`src/rtl/uart_pkg.sv`:
```
// -----------------------------------------------------------------------------
// uart_pkg
//   Shared UART definitions, used by both the receive and transmit sides.
//   - DATA_BITS       : payload width of one serial frame
//   - uart_rx_state_t : receiver FSM states
// -----------------------------------------------------------------------------
package uart_pkg;

    localparam int DATA_BITS = 8;

    typedef enum logic [2:0] {
        IDLE,
        START,
        DATA,
        STOP,
        BREAK
    } uart_rx_state_t;

endpackage : uart_pkg

```
`src/rtl/uart_rx_if.sv`:
```
// -----------------------------------------------------------------------------
// uart_rx_if
//   Bundle between the RX pin, the receiver and the byte consumer.
//   - i_serial    : raw asynchronous serial line, idle high
//   - o_data      : last good byte, held until the next good byte
//   - o_valid     : 1-cycle pulse, o_data holds a new good byte
//   - o_frame_err : 1-cycle pulse, stop bit was sampled low
//   - o_busy      : receiver is inside a frame (state != IDLE)
//   Modports: master = the receiver, slave = pin driver / byte consumer.
// -----------------------------------------------------------------------------
import uart_pkg::*;

interface uart_rx_if;

    logic                 i_serial;
    logic [DATA_BITS-1:0] o_data;
    logic                 o_valid;
    logic                 o_frame_err;
    logic                 o_busy;

    modport master (
        input  i_serial,
        output o_data,
        output o_valid,
        output o_frame_err,
        output o_busy
    );

    modport slave (
        output i_serial,
        input  o_data,
        input  o_valid,
        input  o_frame_err,
        input  o_busy
    );

endinterface : uart_rx_if

```
`src/rtl/uart_sync.sv`:
```
// -----------------------------------------------------------------------------
// uart_sync
//   Two-flop synchronizer for a single asynchronous input.
//   - clock     : destination clock
//   - reset     : synchronous, active-high; both flops load RESET_VAL
//   - d         : asynchronous input
//   - q         : synchronized output
// -----------------------------------------------------------------------------
module uart_sync #(
    parameter logic RESET_VAL = 1'b1
) (
    input  logic clock,
    input  logic reset,
    input  logic d,
    output logic q
);

    logic meta;

    // NOTE: sequential state is always assigned with <= so every flop samples
    // the pre-edge value of its source; '=' here would collapse the two stages.
    always_ff @(posedge clock) begin
        if (reset) begin
            meta <= RESET_VAL;
            q    <= RESET_VAL;
        end else begin
            meta <= d;
            q    <= meta;
        end
    end

endmodule : uart_sync

```
`src/rtl/uart_rx.sv`:
```
// -----------------------------------------------------------------------------
// uart_rx
//   8N1 UART receiver, LSB first, idle-high line. Each good byte is presented
//   on o_data with a 1-cycle o_valid pulse; a low stop bit gives a 1-cycle
//   o_frame_err pulse and the receiver waits in BREAK until the line is high.
//   - clock      : system clock
//   - reset      : synchronous, active-high
//   - bus        : uart_rx_if master (i_serial in; o_data/o_valid/
//                  o_frame_err/o_busy out)
//   Parameter clocks_per_bit (>= 4): clock cycles per serial bit.
// -----------------------------------------------------------------------------
module uart_rx
    import uart_pkg::*;
#(
    parameter int clocks_per_bit = 20000
) (
    input  logic       clock,
    input  logic       reset,
    uart_rx_if.master  bus
);

    localparam int TIMER_W = $clog2(clocks_per_bit);
    localparam logic [TIMER_W-1:0] TIMER_FULL = TIMER_W'(clocks_per_bit - 1);
    localparam logic [TIMER_W-1:0] TIMER_HALF = TIMER_W'(clocks_per_bit / 2 - 1);
    localparam logic [2:0]         LAST_BIT   = 3'(DATA_BITS - 1);

    uart_rx_state_t       state, next_state;
    logic                 rx, rx_prev;
    logic [TIMER_W-1:0]   timer;
    logic [2:0]           bit_idx;
    logic [DATA_BITS-1:0] shreg;
    logic                 start_edge, timer_zero;
    logic                 load_data, frame_err_set;

    uart_sync #(.RESET_VAL(1'b1)) u_sync (
        .clock (clock),
        .reset (reset),
        .d     (bus.i_serial),
        .q     (rx)
    );

    // rx_prev resets high, so a line held low out of reset yields one edge.
    always_ff @(posedge clock) begin
        if (reset) rx_prev <= 1'b1;
        else       rx_prev <= rx;
    end

    assign start_edge = rx_prev & ~rx;
    assign timer_zero = (timer == '0);

    // State register
    always_ff @(posedge clock) begin
        if (reset) state <= IDLE;
        else       state <= next_state;
    end

    // Next-state logic
    // NOTE: next_state gets a default before the case so no path leaves it
    // unassigned, which would otherwise infer a latch.
    always_comb begin
        next_state = state;
        unique case (state)
            IDLE:  if (start_edge)                        next_state = START;
            START: if (timer_zero)                        next_state = rx ? IDLE : DATA;
            DATA:  if (timer_zero && bit_idx == LAST_BIT) next_state = STOP;
            STOP:  if (timer_zero)                        next_state = rx ? IDLE : BREAK;
            BREAK: if (rx)                                next_state = IDLE;
            default:                                      next_state = IDLE;
        endcase
    end

    // Output decode
    always_comb begin
        load_data     = (state == STOP) && timer_zero &&  rx;
        frame_err_set = (state == STOP) && timer_zero && !rx;
        bus.o_busy    = (state != IDLE);
    end

    // Bit timer, bit index and shift register. IDLE is re-entered at
    // mid-stop-bit so a start edge right after the stop bit is not lost.
    always_ff @(posedge clock) begin
        if (reset) begin
            timer   <= '0;
            bit_idx <= '0;
            shreg   <= '0;
        end else begin
            unique case (state)
                IDLE: if (start_edge) timer <= TIMER_HALF;
                START: begin
                    if (timer_zero) begin
                        timer   <= TIMER_FULL;
                        bit_idx <= '0;
                    end else begin
                        timer <= timer - TIMER_W'(1);
                    end
                end
                DATA: begin
                    if (timer_zero) begin
                        shreg   <= {rx, shreg[DATA_BITS-1:1]};
                        timer   <= TIMER_FULL;
                        bit_idx <= bit_idx + 3'd1;
                    end else begin
                        timer <= timer - TIMER_W'(1);
                    end
                end
                STOP: if (!timer_zero) timer <= timer - TIMER_W'(1);
                default: ;
            endcase
        end
    end

    // Registered outputs; the two pulses are mutually exclusive by decode.
    always_ff @(posedge clock) begin
        if (reset) begin
            bus.o_data      <= '0;
            bus.o_valid     <= 1'b0;
            bus.o_frame_err <= 1'b0;
        end else begin
            bus.o_valid     <= load_data;
            bus.o_frame_err <= frame_err_set;
            if (load_data) bus.o_data <= shreg;
        end
    end

endmodule : uart_rx

```
`src/flat_wrapper.sv`:
```
// flat-port wrapper written by rule: the top's interface ports become plain ports
module uart_rx_flat import uart_pkg::*;
#(
    parameter int clocks_per_bit = 20000
)
  (clock, reset, bus_i_serial, bus_o_data, bus_o_valid, bus_o_frame_err, bus_o_busy);
  uart_rx_if bus_i ();
  input  logic clock;
  input  logic reset;
  input wire logic [$bits(bus_i.i_serial)-1:0] bus_i_serial;
  output wire logic [$bits(bus_i.o_data)-1:0] bus_o_data;
  output wire logic [$bits(bus_i.o_valid)-1:0] bus_o_valid;
  output wire logic [$bits(bus_i.o_frame_err)-1:0] bus_o_frame_err;
  output wire logic [$bits(bus_i.o_busy)-1:0] bus_o_busy;
  assign bus_i.i_serial = bus_i_serial;
  assign bus_o_data = bus_i.o_data;
  assign bus_o_valid = bus_i.o_valid;
  assign bus_o_frame_err = bus_i.o_frame_err;
  assign bus_o_busy = bus_i.o_busy;
  uart_rx #(.clocks_per_bit(clocks_per_bit)) u_core (.clock(clock), .reset(reset), .bus(bus_i));
endmodule
```
`config.mk`:
```
export PLATFORM = ihp-sg13g2
export DESIGN_NAME = uart_rx_flat
export DESIGN_NICKNAME = d
export VERILOG_FILES = /design/src/rtl/uart_pkg.sv /design/src/rtl/uart_rx_if.sv /design/src/rtl/uart_sync.sv /design/src/rtl/uart_rx.sv /design/src/flat_wrapper.sv
export SDC_FILE = /design/constraint.sdc
export NUM_CORES = 1
export LEC_CHECK = 0
export BUFFER_PORTS_ARGS = -buffer_cell sg13g2_buf_2
export CAP_MARGIN = 10
export CORE_ASPECT_RATIO = 1.5
export CORE_MARGIN = 25
export CORE_UTILIZATION = 54
export DETAILED_ROUTE_END_ITERATION = 8
export PLACE_DENSITY_LB_ADDON = 0.3
export SYNTH_ARGS = -nofsm -noshare
export SYNTH_HDL_FRONTEND = slang
export SYNTH_SLANG_ARGS = --single-unit
export TNS_END_PERCENT = 30
```
`constraint.sdc`:
```
create_clock -name clock -period 1.2 [get_ports clock]
set_input_delay 0.12 -clock clock [delete_from_list [all_inputs] [get_ports clock]]
set_output_delay 0.12 -clock clock [all_outputs]
set_load 0.01 [all_outputs]
```
After elaboration in Yosys (flattened, before gate mapping). Cells that the tools add are included.

Flip-flop bits (word level): 42. Input port bits: 3. Logic and storage cells: 56.

Add/sub/neg operators: 2. Equal/unequal tests: 12. Muxes and demuxes: 15. Bitwise gates (word level): 2. Reduce and logical (&&, ||, !) cells: 15.

Operators with widths (number): 15-bit 2-to-1 mux (3); 15-bit one-hot mux with 3 select lines (1); 3-bit 2-to-1 mux (8); 15-bit logical NOT (1); 3-bit one-hot mux with 5 select lines (1); 15-bit by 1-bit subtractor with 15-bit output (second input constant) (1); 2-bit by 1-bit inequality test with 1-bit output (second input constant) (5); 3-bit by 2-bit == test with 1-bit output (second input constant) (2); 3-bit == test (second input constant) (2); 3-bit one-hot mux with 2 select lines (1); 3-bit AND reduction (2); 3-bit nonzero test (2); 5-bit AND reduction (1); 1-bit logical AND (4); 2-bit inequality test (second input constant) (2); 3-bit by 1-bit adder with 3-bit output (second input constant) (1); 3-bit by 1-bit == test with 1-bit output (second input constant) (1); 3-bit logical NOT (1); 2-bit 2-to-1 mux (1); 2-bit AND reduction (1); 2-bit nonzero test (1); 2-bit OR reduction (1); 1-bit bitwise AND (1); 1-bit logical NOT (1); 1-bit NOT (1).

Logic depth before layout (Yosys ltp). Gate-level depths: netlist of run 1.

Word-level depth: 4. Mapped depth: 7. Depth with buffers taken out: 5.

By module. A second synthesis of run 1 with hierarchy kept.

Cell total of the unflattened synthesis: 257. Area, all modules: 4056.9 um^2.

Modules (own cells, without submodules): uart_rx (times used 1, cells each 252, area each 3933.5 um^2, sequential area each 1959.6 um^2); uart_sync (times used 1, cells each 5, area each 123.4 um^2, sequential area each 98.0 um^2).

Least setup slack after synthesis of run 1. OpenSTA, ideal clock, no wires.

Path type: register to register. Start point: reg u_core.timer[0]. End point: reg u_core.bus.o_data[0] (netlist name). Arrival time: 1106 ps. Slack: -23 ps. Cell stages (with the launch flop): 8. Buffers on the path: 2. Clock period less this slack: 1223 ps. Cells stage by stage: dfrbpq_1 -> nor3_2 -> and4_1 -> buf_4 -> nand3_1 -> buf_4 -> mux2_1 -> and2_1.

Cells in the longest elaborated chain, start to end: 3.

Ends and longest elaborated chain: from (decl) (RTL line uart_rx.sv:29) `logic [TIMER_W-1:0] timer;`; from (signal assigned) (RTL line uart_rx.sv:94) `timer <= timer - TIMER_W'(1);`; from (signal assigned) (RTL line uart_rx.sv:103) `timer <= timer - TIMER_W'(1);`; from (signal assigned) (RTL line uart_rx.sv:106) `STOP: if (!timer_zero) timer <= timer - TIMER_W'(1);`; 15-bit logical NOT (RTL line uart_rx.sv:49) `assign timer_zero = (timer == '0);`; 1-bit logical AND (2 in a row) (RTL line uart_rx.sv:74) `load_data = (state == STOP) && timer_zero && rx;`.

Every way passes these cells. A chain may end at the register's enable or synchronous reset.

Worst setup path in the final report of run 1.
Start point: reg u_core.timer[6]. End point: reg u_core.timer[7].

Cells in the longest elaborated chain, start to end: 3.

Ends and longest elaborated chain (RTL line): 15-bit by 1-bit subtractor with 15-bit output / 15-bit logical NOT (equally long branches); 15-bit 2-to-1 mux (tied with other cells) (uart_rx.sv:90, uart_rx.sv:98); 15-bit one-hot mux with 3 select lines / 3-bit AND reduction (equally long branches).

Several ways; a longest one is shown, not always the timed one. The select of a mux whose other input is x is not followed.

==> results of run 1 <==
-- area by class of cell --
class / count / area share, %
Clock buffer: 9 / 2.63
Inverter: 9 / 0.988
Timing Repair Buffer: 60 / 10.8
Tie cell: 42 / 6.15
Multi-Input combinational cell: 176 / 37.1
Clock inverter: 6 / 0.659
Sequential cell: 42 / 41.7
-- layer usage --
metal,up-vias,GRT usage [%],share of wire [%]
Metal1,1033,-,-
Metal2,842,15.9,57
Metal3,66,7.03,36
Metal4,0,0.101,6.5
Metal5,-,0,0
-- state kept, by name, indices dropped and copies added (netlist names) --
register / flops
u_core.timer: 15
u_core.rx_prev: 1
u_core.bus.o_data: 8
u_core.shreg: 8
u_core.bus.o_frame_err: 1
u_core.u_sync.meta: 1
u_core.u_sync.q: 1
u_core.bus.o_valid: 1
u_core.state: 3
u_core.bit_idx: 3
-- per-stage QoR --
step | setup slack (ns) | TNS (ns)
6_report | -0.00173 | -0.00173
5_1_grt | -0.0829 | -1.11
4_1_cts | -0.0210 | -0.0321
3_5_place_dp | -0.0385 | -0.404
3_3_place_gp | -0.0382 | -0.179
2_1_floorplan | -0.00734 | -0.0587
-- where the power goes --
group / internal (mW) / switching, mW / total [mW]
sequential: 1.95 / 0.0249 / 1.97
clock: 0.290 / 0.321 / 0.611
combinational: 0.194 / 0.263 / 0.457
-- synth_stat cells (2+ instances only) --
master / number
a21o_1: 4
a21oi_1: 26
a221oi_1: 5
and2_1: 12
and3_1: 4
and4_1: 3
buf_1: 9
buf_2: 3
buf_4: 3
dfrbpq_1: 42
inv_1: 9
mux2_1: 12
nand2_1: 27
nand2b_1: 5
nand3_1: 7
nand3b_1: 2
nand4_1: 6
nor2_1: 20
nor2b_1: 8
nor3_1: 8
nor4_1: 3
nor4_2: 2
o21ai_1: 16
or2_1: 3
-- kinds of logic (layout without fill, tap and decap cells) --
| family | count (synthesis) | after routing | share of synthesized area (%) |
|---|---|---|---|
| compound gates | 52 | 52 | 12.9 |
| xor+xnor | 1 | 1 | 0.362 |
| buf+inv | 24 | 84 | 4.62 |
| flops | 42 | 42 | 51.3 |
| mux | 12 | 12 | 5.43 |
| other cells | 1 | 42 | 0.181 |
| simple gates | 111 | 111 | 25.2 |
-- path summary, 6_finish.rpt --
path,from,to
worst max-delay path,u_core.timer[6]$_SDFFE_PP0P_,u_core.timer[7]$_SDFFE_PP0P_
worst min-delay path,bus_i_serial,u_core.u_sync.meta$_SDFF_PP1_
worst max register to register,u_core.timer[6]$_SDFFE_PP0P_,u_core.timer[7]$_SDFFE_PP0P_
worst min register to register,u_core.u_sync.meta$_SDFF_PP1_,u_core.u_sync.q$_SDFF_PP1_
-- repair_timing --
item                       4_1_cts  5_1_grt
setup buffers                    1        4
gates cloned                     0        0
gates resized for setup          3       23
pin swaps                        4       13
setup endpoints to repair       20       38
-- critical path: cells and delay by family (launching register included) --
family | cells | cell delay [ns]
buffers and inverters | 2 | 0.28
and+or+nand+nor | 4 | 0.49
DFF | 1 | 0.19
AOI/OAI and AO/OA | 1 | 0.12
-- cell usage in the layout, fill, tap and decap left out, drive strengths merged, types with 2 or more instances in the layout --
master / instances
mux2: 12
nor2b: 8
nor3: 9
and2: 12
and4: 3
inv: 15
a21oi: 26
nand3b: 2
o21ai: 16
dfrbpq: 42
and3: 4
nand4: 6
nor4: 5
or2: 3
nand3: 7
a221oi: 5
nand2b: 5
a21o: 5
tiehi: 42
nand2: 27
nor2: 20
buf: 69
==> results by group, run 1 <==
Status
  – Status: finished with violations
  – Failing checks: negative setup slack

Clocking
  – Cts bufs inserted: 9
  – Clock buffer depth: 2
  – Clock Latency Late Sink: 0.23 ns
  – CTS tree: built
  – CTS Sinks: 42
  – Worst-path clk slew: 0.05 ns
  – # H-tree levels: 3
  – Clk root buf: buf_4
  – Hold Buf Count CTS: 0

Timing
  – Tightest Pin Transition: about 0.16 ns
  – Period minus WS final: 1.20 ns
  – Final Cycle Share: 100%
  – Count of pins over their slew limit: 0
  – Max_slew headroom: 93.5%
  – Final Skew: ~0.0043 ns
  – Final worst slack: -0.00173 ns
  – Max-fanout violation count: 0
  – RSZ-0062 raised after global routing: true
  – Final number of setup-violating endpoints: 1
  – Hold WS: 0.0541 ns
  – Final hold violations: 0
  – Fmax: 0.832 GHz

Final layout
  – FF/Latch Area: between 2000 and 2500 um^2
  – # nets final: 343
  – Layout Utilization: 69.8%
  – Final std cells w/o fill: 344
  – Area of the multi-input gates: 1840 um^2
  – # fillers: 369
  – Ant diodes: 0
  – P&R area growth vs syn: 23.7%
  – Share of post-route cells with drive strength above 1: 17.7%
  – Post-route cell area: 4960 um^2

Power and ir drop
  – Static Leakage: 155 nW
  – PwrDens: 613 nW/um^2
  – IR Drop Worst-Case VDD: 7.19 mV
  – Pwr Total: 3.04 mW

Yosys
  – Mapped Cells: 243
  – Synth top area share: 51.3%
  – Ranking of synthesized cells by area: dfrbpq_1 51%, a21oi_1 5.9%, mux2_1 5.4%
  – Flops & latches, synth: 42
  – Yosys warning count: 1
  – Synth Area per Inst: roughly 17 um^2
  – Synth Cell Area: 4010 um^2
  – Yosys cell types: 28
  – Largest area contributor in the netlist: dfrbpq_1
  – Register area share after synthesis: 51.3%
  – Top FF cell, synth: dfrbpq_1

Critical path
  – Max FO, Critical Path: 6
  – CP Launch Type: flop
  – CP max stage delay: 0.19 ns
  – CP Data Required Time: 1.32 ns
  – Reg2Reg Setup Slack: -0.002 ns
  – Slowest stage cell, crit path: dfrbpq_2
  – Critical path data arrival time: roughly 1.3 ns
  – CP endpoint kind: flop
  – CP cell instances: nor4_2 > buf_2 > nand3_1 > nor4_2 > buf_2 > nor4_2 > a21o_1
  – R2R depth: 7
  – Path type of the worst setup path: reg2reg
  – Cell mode on critical path: nor4_2

Routing
  – ANT nets after route: 0
  – Via Count: 1941
  – Wire length on Metal3: 2470 um
  – Starting DRC count in detailed routing: 173
  – Routed length per instance: 19.9 um
  – Drt via density: 5.64
  – Initial DRT Pass Iterations: 4
  – Post-route DRC: 0
  – Metal4 Wirelength: between 400 and 500 um
  – Metal2 Routed Length: just under 4000 um
  – Drt total wl: approximately 6900 um

Placement
  – Post-DP Area: 4640 um^2
  – Port Buf Inserts: 13
  – Placed Cells: 324
  – GPL Wtd Cong: around 0.48
  – HPWL Detailed: 5340 um

Global routing
  – Largest net degree at the start of global routing: 9
  – Global-route wire length before repair: between 10000 and 15000 um
  – Total GRT Usage: 5.50%
  – Vias in the first global route: roughly 1.8k
  – Initial antenna violation count: 0
  – Grt total ovfl: 0

Floorplan
  – Die Wd: 120 um
  – Core footprint: 7100 um^2
  – Die Height: 156 um
  – Row count: 27
  – TAP cells: 0
  – Ports: 14
  – Starting Density: 56.4%
  – Die ar.: 18700 um^2

Job
  – Number of max-cap violations: 0

Min path
  – Tightest Hold Check Type: in2reg
  – Hold path depth: 2
No activity file was read; power rests on OpenSTA's default activity.
==> run 2, diff against run 1 <==
- CORE_ASPECT_RATIO: 1.5 -> default
- SYNTH_HIERARCHICAL: default -> 1
==> results by group, run 2 <==
Placement
  – Post-place setup slack: -0.0707 ns (was -0.0385 ns)
  – Port Buf Inserts: 13 (unchanged)
  – Post-DP Area: 4740 um^2 (was 4640 um^2)
  – HPWL Detailed: 5420 um (was 5340 um)
  – GPL Wtd Cong: 0.445 (was 0.478)

Critical path
  – CP max stage delay: 0.26 ns (was 0.19 ns)
  – CP Launch Type: flop (unchanged)
  – CP endpoint kind: flop (unchanged)
  – Max FO, Critical Path: 5 (was 6)
  – Crit path max-delay family: simple AND/OR/NAND/NOR gates (unchanged)
  – R2R depth: 8 (was 7)
  – Path type of the worst setup path: reg2reg (unchanged)
  – Critical path data arrival time: 1.47 ns (was 1.32 ns)
  – CP Data Required Time: 1.31 ns (was 1.32 ns)
  – Slowest stage cell, crit path: nand4_1 (was dfrbpq_2)
  – WP depth: 8 (was 7)
  – WP buf/inv: 3 (was 2)
  – CP cell instances: buf_1 > nor4_2 > nand4_1 > buf_1 > o21ai_1 > buf_2 > o21ai_1 > a21oi_1 (was nor4_2 > buf_2 > nand3_1 > nor4_2 > buf_2 > nor4_2 > a21o_1)

Power and ir drop
  – Pwr Total: 3.08 mW (was 3.04 mW)
  – Static Leakage: 145 nW (was 155 nW)
  – PwrDens: 588 nW/um^2 (was 613 nW/um^2)
  – IR Drop Worst-Case VDD: 4.27 mV (was 7.19 mV)

Timing
  – Final number of setup-violating endpoints: 37 (was 1)
  – Final hold violations: 0 (unchanged)
  – Final worst slack: -0.161 ns (was -0.00173 ns)
  – Fmax: 0.735 GHz (was 0.832 GHz)
  – Final Skew: 0.00829 ns (was 0.00431 ns)
  – Period minus WS final: 1.36 ns (was 1.20 ns)
  – Final Cycle Share: 113% (was 100%)
  – Tightest Pin Transition: 0.270 ns (was 0.162 ns)
  – Max_slew headroom: 89.2% (was 93.5%)
  – RSZ-0062 raised after global routing: true (unchanged)
  – Max-fanout violation count: 0 (unchanged)
  – Setup tns final: -2.50 ns (was -0.00173 ns)
  – Count of pins over their slew limit: 0 (unchanged)

Routing
  – Routed length per instance: 20.3 um (was 19.9 um)
  – Post-route DRC: 0 (unchanged)
  – Drt total wl: 7580 um (was 6860 um)
  – Via Count: 2135 (was 1941)
  – Initial DRT Pass Iterations: 4 (unchanged)
  – Drt via density: 5.72 (was 5.64)
  – ANT nets after route: 0 (unchanged)
  – Starting DRC count in detailed routing: 240 (was 173)

Yosys
  – Register area share after synthesis: 50.7% (was 51.3%)
  – Flops & latches, synth: 42 (unchanged)
  – Yosys warning count: 5 (was 1)
  – Ranking of synthesized cells by area: dfrbpq_1 51%, nand2_1 7.9%, a21oi_1 6.0% (was dfrbpq_1 51%, a21oi_1 5.9%, mux2_1 5.4%)
  – Mapped Cells: 257 (was 243)
  – Synth Area per Inst: 15.8 um^2 (was 16.5 um^2)
  – Top FF cell, synth: dfrbpq_1 (unchanged)
  – Yosys cell types: 30 (was 28)
  – Largest area contributor in the netlist: dfrbpq_1 (unchanged)
  – Synth top area share: 50.7% (was 51.3%)
  – Most frequent cell after synthesis: nand2_1 (was dfrbpq_1)
  – Synth Cell Area: 4060 um^2 (was 4010 um^2)
  – Most common library cells after synthesis: 44 x nand2_1, 42 x dfrbpq_1, 27 x a21oi_1 (was 42 x dfrbpq_1, 27 x nand2_1, 26 x a21oi_1)

Final layout
  – Most frequent cells in the layout: 49 x buf_1, 42 x tiehi, 38 x dfrbpq_1 (was 42 x tiehi, 37 x dfrbpq_1, 31 x buf_1)
  – Ant diodes: 0 (unchanged)
  – Layout Utilization: 73.3% (was 69.8%)
  – P&R area growth vs syn: 29.1% (was 23.7%)
  – Share of post-route cells with drive strength above 1: 19.3% (was 17.7%)
  – Max reg flops: 15 (unchanged)
  – Largest register by flop count: u_core/timer (was u_core.timer)
  – # nets final: 371 (was 343)
  – Largest registers: u_core/timer: 15 flops, u_core/bus.o_data: 8 flops, u_core/shreg: 8 flops (was u_core.timer: 15 flops, u_core.bus.o_data: 8 flops, u_core.shreg: 8 flops)
  – Post-route cell area: 5240 um^2 (was 4960 um^2)
  – Most common cell after layout, fill and taps aside: buf_1 (was tiehi)

Floorplan
  – TAP cells: 0 (unchanged)
  – Die ar.: 18700 um^2 (about the same)
  – Starting Density: 56.8% (was 56.4%)
  – Die Wd: 137 um (was 120 um)
  – Ports: 14 (unchanged)
  – Die Height: 137 um (was 156 um)
  – Row count: 22 (was 27)
  – Core footprint: 7150 um^2 (was 7100 um^2)

Clocking
  – Cts bufs inserted: 9 (unchanged)
  – Hold Buf Count CTS: 0 (unchanged)
  – Worst-path clk slew: 0.05 ns (about the same)
  – # H-tree levels: 3 (unchanged)
  – CTS Sinks: 42 (unchanged)
  – Clock buffer depth: 2 (unchanged)
  – Clock Latency Late Sink: 0.24 ns (was 0.23 ns)
  – Clk root buf: buf_4 (unchanged)
  – CTS tree: built (unchanged)

Status
  – Status: finished with violations (unchanged)
  – Failing checks: negative setup slack (unchanged)

Job
  – Number of max-cap violations: 0 (unchanged)

Global routing
  – Vias in the first global route: 2050 (was 1841)
  – Grt total ovfl: 0 (unchanged)
  – Global-route wire length before repair: 12100 um (was 11300 um)
  – Initial antenna violation count: 0 (unchanged)
  – Total GRT Usage: 5.80% (was 5.50%)
  – Largest net degree at the start of global routing: 9 (unchanged)

Min path
  – Tightest Hold Check Type: in2reg (unchanged)
  – Hold path depth: 2 (unchanged)
run 2: cell types whose count changed after synthesis, moves of 4 or more:
| cell | before | now |
|---|---|---|
| nand2_1 | 27 | 44 |
| mux2_1 | 12 | 4 |
| and2_1 | 12 | 7 |
| inv_1 | 9 | 14 |
| nand3_1 | 7 | 2 |
| nand2b_1 | 5 | 1 |
| nor2b_1 | 8 | 4 |
| or4_1 | 0 | 4 |
run 2: power by group:
| part | switching (mW) | total (mW) | internal [mW] |
|---|---|---|---|
| combinational | 0.279 | 0.487 | 0.208 |
| sequential | 0.0195 | 1.96 | 1.94 |
| clock | 0.335 | 0.635 | 0.300 |
| total | 0.634 | 3.08 | 2.44 |
run 2: logic make-up (layout without fill, tap and decap cells):
logic type,Yosys count,after routing,share of synthesized area [%]
xor gates and xnor gates,1,1,0.358
buffers and inverters,29,105,4.87
AOI/OAI and AO/OA,58,58,14.8
DFF,42,42,50.7
and+or+nand+nor,121,121,27.1
muxes,4,4,1.79
other,2,42,0.358
run 2: metal layers:
| metal | track usage [%] | wire, um |
|---|---|---|
| Metal2 | 15.0 | 4030 |
| Metal3 | 8.86 | 3090 |
| Metal4 | 0.0757 | 468 |
| Metal5 | 0 | 0 |
run 2: stage by stage:
stage,cells,hold WS (ns)
global placement,343,0.274
CTS,361,0.0300
global route,373,0.0143
finish,373,0.0407
floorplan,297,0.225
detailed placement,343,0.273
run 2: timing repair:
item | CTS | global route
setup buffers | 2 | 12
pin swaps | 23 | 25
setup endpoints to repair | 33 | 40
gates resized for setup | 17 | 21
run 2: final cells by class:
type                    instances  area [um^2]
clock inverters                 6         32.7
inverters                      14         76.2
multi-input cells             184         1940
clock buffers                  10          138
repair buffers                 75          677
tie cells                      42          305
fillers                       331         1910
flip-flops and latches         42         2060
run 2: worst paths after layout:
check / from / endpoint / slack [ns]
worst max-delay path: u_core/timer[8]$_SDFFE_PP0P_ / u_core/timer[12]$_SDFFE_PP0P_ / -0.16
worst min-delay path: bus_i_serial / u_core/u_sync/meta$_SDFF_PP1_ / 0.04
worst max register to register: u_core/timer[8]$_SDFFE_PP0P_ / u_core/timer[12]$_SDFFE_PP0P_ / -0.16
worst min register to register: u_core/bus.o_data[5]$_SDFFE_PP0P_ / u_core/bus.o_data[5]$_SDFFE_PP0P_ / 0.30
==> run 3, diff against run 2 <==
- CORE_ASPECT_RATIO: default -> 0.7
==> results by group, run 3 (same netlist as run 2, synthesis figures left out) <==
Routing
  – Starting DRC count in detailed routing: 245 (was 240)
  – Drt total wl: 8400 um (was 7580 um)
  – Initial DRT Pass Iterations: 4 (unchanged)
  – Post-route DRC: 0 (unchanged)
  – Drt via density: 5.99 (was 5.72)
  – ANT nets after route: 0 (unchanged)
  – Via Count: 2257 (was 2135)
  – Routed length per instance: 22.3 um (was 20.3 um)

Placement
  – HPWL Detailed: 6060 um (was 5420 um)
  – Post-DP Area: 4810 um^2 (was 4740 um^2)
  – GPL Wtd Cong: 0.479 (was 0.445)
  – Port Buf Inserts: 13 (unchanged)

Critical path
  – FF-to-FF Start: u_core/timer[6]$_SDFFE_PP0P_ (was u_core/timer[8]$_SDFFE_PP0P_)
  – Reg2Reg Setup Slack: -0.14 ns (was -0.16 ns)
  – CP endpoint kind: flop (unchanged)
  – Crit path max-delay family: simple AND/OR/NAND/NOR gates (unchanged)
  – Slowest stage cell, crit path: or4_1 (was nand4_1)
  – Critical path data arrival time: 1.44 ns (was 1.47 ns)
  – CP Data Required Time: 1.30 ns (was 1.31 ns)
  – Max FO, Critical Path: 4 (was 5)
  – CP cell instances: or4_1 > buf_1 > or4_1 > buf_1 > nor3_2 > mux2_1 > a21oi_2 (was buf_1 > nor4_2 > nand4_1 > buf_1 > o21ai_1 > buf_2 > o21ai_1 > a21oi_1)
  – End of the critical path: u_core/bit_idx[2]$_SDFFE_PP0P_ (was u_core/timer[12]$_SDFFE_PP0P_)
  – Critical Path Source: u_core/timer[6]$_SDFFE_PP0P_ (was u_core/timer[8]$_SDFFE_PP0P_)
  – CP max stage delay: 0.25 ns (was 0.26 ns)
  – Reg2reg end: u_core/bit_idx[2]$_SDFFE_PP0P_ (was u_core/timer[12]$_SDFFE_PP0P_)
  – Path type of the worst setup path: reg2reg (unchanged)
  – WP buf/inv: 2 (was 3)
  – WP depth: 7 (was 8)
  – R2R depth: 7 (was 8)
  – CP Launch Type: flop (unchanged)

Timing
  – Final Cycle Share: 112% (was 113%)
  – Final number of setup-violating endpoints: 39 (was 37)
  – Max_slew headroom: 88.7% (was 89.2%)
  – RSZ-0062 raised after global routing: true (unchanged)
  – Setup tns final: -3.33 ns (was -2.50 ns)
  – Fmax: 0.745 GHz (was 0.735 GHz)
  – Final worst slack: -0.143 ns (was -0.161 ns)
  – Period minus WS final: 1.34 ns (was 1.36 ns)
  – Count of pins over their slew limit: 0 (unchanged)
  – Final Skew: 0.00594 ns (was 0.00829 ns)
  – Max-fanout violation count: 0 (unchanged)
  – Tightest Pin Transition: 0.283 ns (was 0.270 ns)
  – Final hold violations: 0 (unchanged)

Final layout
  – Share of post-route cells with drive strength above 1: 20.7% (was 19.3%)
  – P&R area growth vs syn: 29.5% (was 29.1%)
  – Post-route cell area: 5250 um^2 (was 5240 um^2)
  – Most common cell after layout, fill and taps aside: buf_1 (unchanged)
  – Layout Utilization: 75.2% (was 73.3%)
  – Max reg flops: 15 (unchanged)
  – # nets final: 375 (was 371)
  – Ant diodes: 0 (unchanged)
  – Largest registers: u_core/timer: 15 flops, u_core/bus.o_data: 8 flops, u_core/shreg: 8 flops (unchanged)
  – Most frequent cells in the layout: 51 x buf_1, 42 x tiehi, 35 x dfrbpq_1 (was 49 x buf_1, 42 x tiehi, 38 x dfrbpq_1)
  – Largest register by flop count: u_core/timer (unchanged)

Global routing
  – Largest net degree at the start of global routing: 9 (unchanged)
  – Global-route wire length before repair: 13400 um (was 12100 um)
  – Initial antenna violation count: 0 (unchanged)
  – Vias in the first global route: 2207 (was 2050)
  – Grt total ovfl: 0 (unchanged)
  – Total GRT Usage: 6.10% (was 5.80%)

Clocking
  – Cts bufs inserted: 9 (unchanged)
  – Clk root buf: buf_4 (unchanged)
  – Clock Latency Late Sink: 0.23 ns (was 0.24 ns)
  – Worst-path clk slew: 0.05 ns (about the same)
  – CTS Sinks: 42 (unchanged)
  – Clock buffer depth: 2 (unchanged)
  – Hold Buf Count CTS: 0 (unchanged)
  – # H-tree levels: 3 (unchanged)
  – CTS tree: built (unchanged)

Power and ir drop
  – Seq pwr share: 62.5% (was 63.5%)
  – P_int: 2.48 mW (was 2.44 mW)
  – PwrDens: 597 nW/um^2 (was 588 nW/um^2)
  – Clock power share: 20.1% (was 20.6%)
  – Static Leakage: 137 nW (was 145 nW)
  – Fraction of power spent switching nets: 21.0% (was 20.6%)
  – Sw Pwr: 0.657 mW (was 0.634 mW)
  – Logic pwr share: 17.4% (was 15.8%)
  – IR Drop Worst-Case VDD: 8.23 mV (was 4.27 mV)

Floorplan
  – Starting Density: 58.0% (was 56.8%)
  – Die Wd: 154 um (was 137 um)
  – TAP cells: 0 (unchanged)
  – Die ar.: 18800 um^2 (was 18700 um^2)
  – Core footprint: 6990 um^2 (was 7150 um^2)
  – Die Height: 123 um (was 137 um)
  – Ports: 14 (unchanged)
  – Row count: 18 (was 22)

Job
  – Number of max-cap violations: 0 (unchanged)

Status
  – Failing checks: negative setup slack (unchanged)
  – Status: finished with violations (unchanged)

Min path
  – Tightest Hold Check Type: in2reg (unchanged)
  – Hold path depth: 2 (unchanged)
==> run 3: changes by cell type in the layout (fill, tap and decap cells not counted), sizes merged <==
cell  change
buf       +4
==> run 3: layout make-up <==
cell class,count,area [um^2]
sequential,42,2070
multi-input combinational,184,1930
fill,310,1730
timing repair buffer,79,706
tie,42,305
clock buffer,10,138
inverter,14,76.2
clock inverter,6,32.7
==> run 3: power groups by stage <==
stage	combinational (mW)	sequential, mW	clock, mW
finish	0.544	1.96	0.631
global route	0.589	1.96	0.708
CTS	0.452	1.95	0.653
detailed placement	0.426	1.98	0
global placement	0.414	1.98	0
floorplan	0.264	1.98	0
==> run 3: worst register-to-register path: stages, from the launching register on <==
cell and delay [ns]:
dfrbpq_1 0.18, or4_1 0.25, buf_1 0.09, or4_1 0.21, buf_1 0.10, nor3_2 0.13, mux2_1 0.20, a21oi_2 0.06
==> run 3: worst min-delay path by stage <==
stage                                   from                            end  slack [ns]
2_1_floorplan                   bus_i_serial  u_core/u_sync/meta$_SDFF_PP1_        0.23
3_3_place_gp   u_core/u_sync/meta$_SDFF_PP1_     u_core/u_sync/q$_SDFF_PP1_        0.27
3_5_place_dp   u_core/u_sync/meta$_SDFF_PP1_     u_core/u_sync/q$_SDFF_PP1_        0.28
4_1_cts                         bus_i_serial  u_core/u_sync/meta$_SDFF_PP1_        0.04
5_1_grt                         bus_i_serial  u_core/u_sync/meta$_SDFF_PP1_        0.03
6_report                        bus_i_serial  u_core/u_sync/meta$_SDFF_PP1_        0.06
==> run 3: timing repair <==
item | in CTS | in global routing
pin swaps | 26 | 21
endpoints found under the setup margin | 39 | 40
gates resized for setup | 17 | 24
setup buffers | 6 | 7
endpoints found under the hold margin | 0 | 0
==> run 3: stage by stage <==
step                worst slack (ns)  power, mW  hold WS [ns]  std cells
global placement             -0.0659       2.39         0.274        349
CTS                          -0.0986       3.06        0.0450        371
floorplan                    0.00110       2.24         0.225        297
global route                  -0.200       3.26        0.0331        377
finish                        -0.143       3.13        0.0595        377
detailed placement            -0.162       2.41         0.279        349
==> run 3: per-layer routing <==
metal	vias up	track usage, %	routed length (um)
Metal5	-	0	89
Metal1	1131	-	-
Metal3	116	10.3	3760
Metal2	1000	14.3	3950
Metal4	10	0.165	599
